## src/rtl/mips_pkg.sv

```systemverilog
// Shared types and constants for the MIPS fetch/PC sequencer.
package mips_pkg;

  typedef enum logic [1:0] {
    PCSRC_PLUS4  = 2'b00,
    PCSRC_BRANCH = 2'b01,
    PCSRC_JUMP   = 2'b10,
    PCSRC_REG    = 2'b11
  } pc_src_e;

  typedef enum logic [1:0] {
    ST_IDLE   = 2'b00,
    ST_FETCH  = 2'b01,
    ST_EXEC   = 2'b10,
    ST_HALTED = 2'b11
  } seq_state_e;

  localparam logic [1:0] TRAP_NONE     = 2'b00;
  localparam logic [1:0] TRAP_MISALIGN = 2'b01;
  localparam logic [1:0] TRAP_TIMEOUT  = 2'b10;

  localparam logic [31:0] DEF_RESET_VECTOR = 32'h0000_0000;
  localparam logic [31:0] DEF_TRAP_VECTOR  = 32'h0000_0180;

  // J-type target: upper nibble of PC+4 concatenated with the word index.
  function automatic logic [31:0] jump_target(input logic [31:0] plus4,
                                              input logic [25:0] index);
    return {plus4[31:28], index, 2'b00};
  endfunction

endpackage

```

## src/rtl/pc_sequencer_if.sv

```systemverilog
// Instruction-memory fetch handshake between the sequencer and imem.
interface pc_sequencer_if;
  logic        imem_req;
  logic [31:0] imem_addr;
  logic        imem_ready;
  logic [31:0] imem_rdata;

  modport master (output imem_req, imem_addr, input imem_ready, imem_rdata);
  modport slave  (input imem_req, imem_addr, output imem_ready, imem_rdata);
endinterface

```

## src/rtl/next_pc_mux.sv

```systemverilog
// Combinational next-PC candidate selection with word-alignment check.
module next_pc_mux
  import mips_pkg::*;
(
  input  logic [1:0]  pc_src,
  input  logic        branch_taken,
  input  logic [31:0] pc_plus4_in,
  input  logic [31:0] pc_target_in,
  input  logic [31:0] reg_target_in,
  input  logic [25:0] instr_index,
  output logic [31:0] candidate,
  output logic        misaligned
);

  always_comb begin
    candidate = pc_plus4_in;
    case (pc_src_e'(pc_src))
      PCSRC_PLUS4:  candidate = pc_plus4_in;
      PCSRC_BRANCH: candidate = branch_taken ? pc_target_in : pc_plus4_in;
      PCSRC_JUMP:   candidate = jump_target(pc_plus4_in, instr_index);
      PCSRC_REG:    candidate = reg_target_in;
      default:      candidate = pc_plus4_in;
    endcase
  end

  assign misaligned = (candidate[1:0] != 2'b00);

endmodule

```

## src/rtl/pc_sequencer.sv

```systemverilog
// Fetch/PC controller: owns the PC, fetches from variable-latency imem,
// presents one instruction per EXEC cycle and traps on faults.
module pc_sequencer
  import mips_pkg::*;
#(
  parameter logic [31:0] RESET_VECTOR = DEF_RESET_VECTOR,
  parameter logic [31:0] TRAP_VECTOR  = DEF_TRAP_VECTOR,
  parameter int          TIMEOUT      = 16
) (
  input  logic                  clk,
  input  logic                  reset,
  pc_sequencer_if.master        imem,
  output logic [31:0]           instr,
  output logic                  instr_valid,
  output logic [31:0]           pc,
  input  logic [31:0]           pc_plus4_in,
  input  logic [31:0]           pc_target_in,
  input  logic [31:0]           reg_target_in,
  input  logic [1:0]            pc_src,
  input  logic                  branch_taken,
  input  logic                  stall,
  input  logic                  halt,
  output logic                  halted,
  output logic                  trap,
  output logic [1:0]            trap_cause,
  output logic [31:0]           retired
);

  localparam int CNT_W = (TIMEOUT > 1) ? $clog2(TIMEOUT) : 1;

  seq_state_e       state_q, state_d;
  logic [31:0]      pc_q, pc_d;
  logic [31:0]      instr_q, instr_d;
  logic [CNT_W-1:0] cnt_q, cnt_d;
  logic [31:0]      retired_q, retired_d;
  logic             trap_q, trap_d;
  logic [1:0]       cause_q, cause_d;

  logic [31:0]      candidate;
  logic             misaligned;

  next_pc_mux u_next_pc_mux (
    .pc_src        (pc_src),
    .branch_taken  (branch_taken),
    .pc_plus4_in   (pc_plus4_in),
    .pc_target_in  (pc_target_in),
    .reg_target_in (reg_target_in),
    .instr_index   (instr_q[25:0]),
    .candidate     (candidate),
    .misaligned    (misaligned)
  );

  always_ff @(posedge clk or posedge reset) begin
    if (reset) begin
      state_q   <= ST_IDLE;
      pc_q      <= RESET_VECTOR;
      instr_q   <= '0;
      cnt_q     <= '0;
      retired_q <= '0;
      trap_q    <= 1'b0;
      cause_q   <= TRAP_NONE;
    end else begin
      state_q   <= state_d;
      pc_q      <= pc_d;
      instr_q   <= instr_d;
      cnt_q     <= cnt_d;
      retired_q <= retired_d;
      trap_q    <= trap_d;
      cause_q   <= cause_d;
    end
  end

  always_comb begin
    state_d   = state_q;
    pc_d      = pc_q;
    instr_d   = instr_q;
    cnt_d     = cnt_q;
    retired_d = retired_q;
    trap_d    = 1'b0;
    cause_d   = cause_q;
    case (state_q)
      ST_IDLE: state_d = ST_FETCH;
      ST_FETCH: begin
        // A response on the terminal-count cycle beats the timeout.
        if (imem.imem_ready) begin
          instr_d = imem.imem_rdata;
          cnt_d   = '0;
          state_d = ST_EXEC;
        end else if (cnt_q == CNT_W'(TIMEOUT - 1)) begin
          trap_d  = 1'b1;
          cause_d = TRAP_TIMEOUT;
          pc_d    = TRAP_VECTOR;
          cnt_d   = '0;
        end else begin
          cnt_d = cnt_q + CNT_W'(1);
        end
      end
      ST_EXEC: begin
        if (!stall) begin
          if (misaligned) begin
            pc_d    = TRAP_VECTOR;
            trap_d  = 1'b1;
            cause_d = TRAP_MISALIGN;
          end else begin
            pc_d = candidate;
          end
          retired_d = retired_q + 32'd1;
          state_d   = halt ? ST_HALTED : ST_FETCH;
        end
      end
      ST_HALTED: state_d = ST_HALTED;
      default:   state_d = ST_IDLE;
    endcase
  end

  assign imem.imem_req  = (state_q == ST_FETCH);
  assign imem.imem_addr = pc_q;
  assign instr          = instr_q;
  assign instr_valid    = (state_q == ST_EXEC);
  assign pc             = pc_q;
  assign halted         = (state_q == ST_HALTED);
  assign trap           = trap_q;
  assign trap_cause     = cause_q;
  assign retired        = retired_q;

endmodule

```

## src/flat_wrapper.sv

```systemverilog
// flat-port wrapper written by rule: the top's interface ports become plain ports
module pc_sequencer_flat import mips_pkg::*;
#(
  parameter logic [31:0] RESET_VECTOR = DEF_RESET_VECTOR,
  parameter logic [31:0] TRAP_VECTOR  = DEF_TRAP_VECTOR,
  parameter int          TIMEOUT      = 16
)
  (clk, reset, instr, instr_valid, pc, pc_plus4_in, pc_target_in, reg_target_in, pc_src, branch_taken, stall, halt, halted, trap, trap_cause, retired, imem_imem_req, imem_imem_addr, imem_imem_ready, imem_imem_rdata);
  pc_sequencer_if imem_i ();
  input  logic clk;
  input  logic reset;
  output logic [31:0] instr;
  output logic instr_valid;
  output logic [31:0] pc;
  input  logic [31:0] pc_plus4_in;
  input  logic [31:0] pc_target_in;
  input  logic [31:0] reg_target_in;
  input  logic [1:0] pc_src;
  input  logic branch_taken;
  input  logic stall;
  input  logic halt;
  output logic halted;
  output logic trap;
  output logic [1:0] trap_cause;
  output logic [31:0] retired;
  output wire logic [$bits(imem_i.imem_req)-1:0] imem_imem_req;
  output wire logic [$bits(imem_i.imem_addr)-1:0] imem_imem_addr;
  input wire logic [$bits(imem_i.imem_ready)-1:0] imem_imem_ready;
  input wire logic [$bits(imem_i.imem_rdata)-1:0] imem_imem_rdata;
  assign imem_imem_req = imem_i.imem_req;
  assign imem_imem_addr = imem_i.imem_addr;
  assign imem_i.imem_ready = imem_imem_ready;
  assign imem_i.imem_rdata = imem_imem_rdata;
  pc_sequencer #(.RESET_VECTOR(RESET_VECTOR), .TRAP_VECTOR(TRAP_VECTOR), .TIMEOUT(TIMEOUT)) u_core (.clk(clk), .reset(reset), .imem(imem_i), .instr(instr), .instr_valid(instr_valid), .pc(pc), .pc_plus4_in(pc_plus4_in), .pc_target_in(pc_target_in), .reg_target_in(reg_target_in), .pc_src(pc_src), .branch_taken(branch_taken), .stall(stall), .halt(halt), .halted(halted), .trap(trap), .trap_cause(trap_cause), .retired(retired));
endmodule
```

## config.mk

```make
export PLATFORM = ihp-sg13g2
export DESIGN_NAME = pc_sequencer_flat
export DESIGN_NICKNAME = d
export VERILOG_FILES = /design/src/rtl/mips_pkg.sv /design/src/rtl/pc_sequencer_if.sv /design/src/rtl/next_pc_mux.sv /design/src/rtl/pc_sequencer.sv /design/src/flat_wrapper.sv
export SDC_FILE = /design/constraint.sdc
export NUM_CORES = 1
export LEC_CHECK = 0
export BUFFER_PORTS_ARGS = -buffer_cell sg13g2_buf_4
export CAP_MARGIN = 15
export CORE_MARGIN = 20
export CORE_UTILIZATION = 30
export CTS_CLUSTER_DIAMETER = 150
export CTS_CLUSTER_SIZE = 8
export DETAILED_ROUTE_END_ITERATION = 16
export SKIP_CTS_REPAIR_TIMING = 1
export SLEW_MARGIN = 20
export SYNTH_ARGS = -nofsm -noshare
export SYNTH_HDL_FRONTEND = slang
export SYNTH_SLANG_ARGS = --single-unit
```

## constraint.sdc

```tcl
create_clock -name clk -period 2.5 [get_ports clk]
set_clock_uncertainty 0.1 [all_clocks]
set_input_delay 0.5 -clock clk [delete_from_list [all_inputs] [get_ports clk]]
set_output_delay 0.5 -clock clk [all_outputs]
set_load 0.005 [all_outputs]
```

==> flow_metrics.tcl <==
set metrics [dict create \
    worst_pin_slew_ps 294 \
    synth.most_common_cell "dfrbpq_1" \
    die_y_microns 220 \
    vias 4797 \
    die_w_microns 220 \
    diodes 0 \
    hpwl_mm 24.2 \
    cts_num_sinks 103 \
    grt_pass1_vias 5157 \
    grt-ovfl-total 0 \
    power.leakage_nw 1180 \
    power.total_mw 4.66 \
    cp-endpoint "u_core.retired[24]" \
    multiInputGateArea_sq_mm 0.00395 \
    maxSlewHeadroom_pct 88.3 \
    timing.final.crit_share_pct 64.3 \
    status "finished with violations" \
    placementRows 46 \
    syn_area_per_cell_sq_um 17.0 \
    gp_congestion 0.595 \
    hold_ws_ps 181 \
    netlist_area_sq_mm 0.00974 \
    yosysTopAreaCell "dfrbpq_1" \
    clk_path_buf_depth 2 \
    grt_max_degree 17 \
    start_kind "flip-flop" \
    final.min_clock_period_ps 1610 \
    synth_top_cells_by_area "dfrbpq_1 52%, mux2_1 6.5%, o21ai_1 5.9%" \
    cts_buffers 17 \
    syn_inst 574 \
    ios 270 \
    yosysWarnings 1 \
    slew_viol_final 0 \
    hp-class "flip-flop to flip-flop" \
    ant_nets 0 \
    drt_iter0_drc 220 \
    drc 0 \
    ir_worst_vdd_v 0.00557 \
    powerDensity_mw_per_mm2 327 \
    use_metal3_pct 12.6 \
    fanout_violations 1 \
    netlist_top_cells_count "103 x dfrbpq_1, 63 x o21ai_1, 60 x buf_1, 45 x nor2b_1, 44 x nand2_1" \
    worstRegToRegCells 6 \
    grt_pass1_wl_mm 40.8 \
    grtUsagemetal2_pct 19.7 \
    worstSkewPairLatency_ps 300 \
    fmax_mhz 622 \
    io_buffers 265 \
    top_usage_layer "Metal2" \
    routed_via_density 5.59 \
    r2r_end "u_core.retired[24]" \
    yosysSeqAreaShare_pct 51.8 \
    drive_above_1_share_pct 33.8 \
    path_class "flip-flop to flip-flop" \
    synth_cell_types 31 \
    fp.dieArea_sq_mm 0.0485 \
    r2r_start "u_core.retired[9]" \
    cts_root_buf "buf_8" \
    yosys_most_used_dff "dfrbpq_1" \
    r2r_slack_ps 890 \
    worstPathRequired_ps 2580 \
    regArea_sq_mm 0.00505 \
    rsz0062_at_grt "false" \
    hold_viol 0 \
    cap_violations 0 \
    fillerInstances 1866 \
    synth_seq_cells 103 \
    crit_path_max_fanout 8 \
    start_util_pct 31.2 \
    grtUsagemetal4_pct 0 \
    h-tree-depth 4 \
    finish.utilization_pct 45.6 \
    area_growth_pct 46.3 \
    setup_tns_ps 0 \
    clk_pin_slew_ps 30 \
    cts_tree "done" \
    wl_mm 28.4 \
    end_kind "flip-flop" \
    violations "fanout limit" \
    antenna_found_initial 0 \
    setup-violations-final 0 \
    tap_cells 0 \
    avgRoutedWirePerCell_microns 33.1 \
    core_sq_mm 0.0312 \
    final_nets 987 \
    crit_arrival_ps 1690 \
    synth_top_area_share_pct 51.8 \
    track_usage_pct 7.86 \
    drt_first_pass_iters 4 \
    critPathLaunch "u_core.retired[9]" \
]
## logic make-up after synthesis
| kind of cell | Yosys count | synth area share [%] |
|---|---|---|
| AOI/OAI and AO/OA | 130 | 12.9 |
| xor gates and xnor gates | 32 | 4.77 |
| buffers and inverters | 93 | 7.49 |
| DFF | 103 | 51.8 |
| muxes | 35 | 6.52 |
| other | 1 | 0.0746 |
| and+or+nand+nor | 180 | 16.4 |
## registers in the layout (all words and copies together) (netlist names)
name,flops
u_core.imem.imem_addr,30
u_core.instr,32
u_core.cnt_q,4
u_core.trap_cause,2
u_core.trap,1
u_core.state_q,2
u_core.retired,32
## placed cells by master (no fill, tap or decap), drive strengths merged, types with 29 or more instances in the layout
cell type  count
inv           31
buf          343
nor2b         45
dfrbpq       103
nand2         44
a22oi         35
mux2          35
o21ai         63
a21oi         31
nor2          29
## area by class of cell
class                           instances  share of cell area, %
Clock inverter                          9                  0.344
Clock buffer                           17                   5.26
Sequential cell                       103                   35.4
Multi-Input combinational cell        377                   27.8
Inverter                               22                  0.892
Timing Repair Buffer                  326                   30.1
Tie cell                                4                  0.204
## where the power goes
| group | switching [mW] | internal (mW) |
|---|---|---|
| clock | 0.507 | 0.969 |
| sequential | 0.102 | 2.44 |
| combinational | 0.228 | 0.405 |
## worst max-delay path, cell delays in order, from the launching register on
cell	delay, ps
dfrbpq_1	210
and2_2	130
nand4_1	250
nor4_2	300
buf_1	220
nand4_1	160
xnor2_1	110
## per-layer routing
layer | share of wire (%) | wire length (microns)
Metal4 | 1.7 | 480
Metal2 | 53 | 15000
Metal5 | 0 | 0
Metal3 | 45 | 12900
## metrics by stage
stage	instances	cell area, sq um	setup slack (ps)
after floorplan	577	9760	791
after global placement	832	13400	701
after detailed placement	832	13400	588
after CTS	858	14200	855
after global routing	858	14200	730
final	858	14200	892
## worst min-delay path by stage
stage                         end  slack, ps                from  cells after the start
2_1_floorplan  u_core.retired[31]        170  u_core.retired[31]                      1
3_3_place_gp   u_core.retired[31]        180  u_core.retired[31]                      1
3_5_place_dp   u_core.retired[31]        180  u_core.retired[31]                      1
4_1_cts        u_core.retired[31]        190  u_core.retired[31]                      1
5_1_grt        u_core.retired[31]        200  u_core.retired[31]                      1
6_report       u_core.retired[31]        180  u_core.retired[31]                      1
No activity file was read; power rests on OpenSTA's default activity.
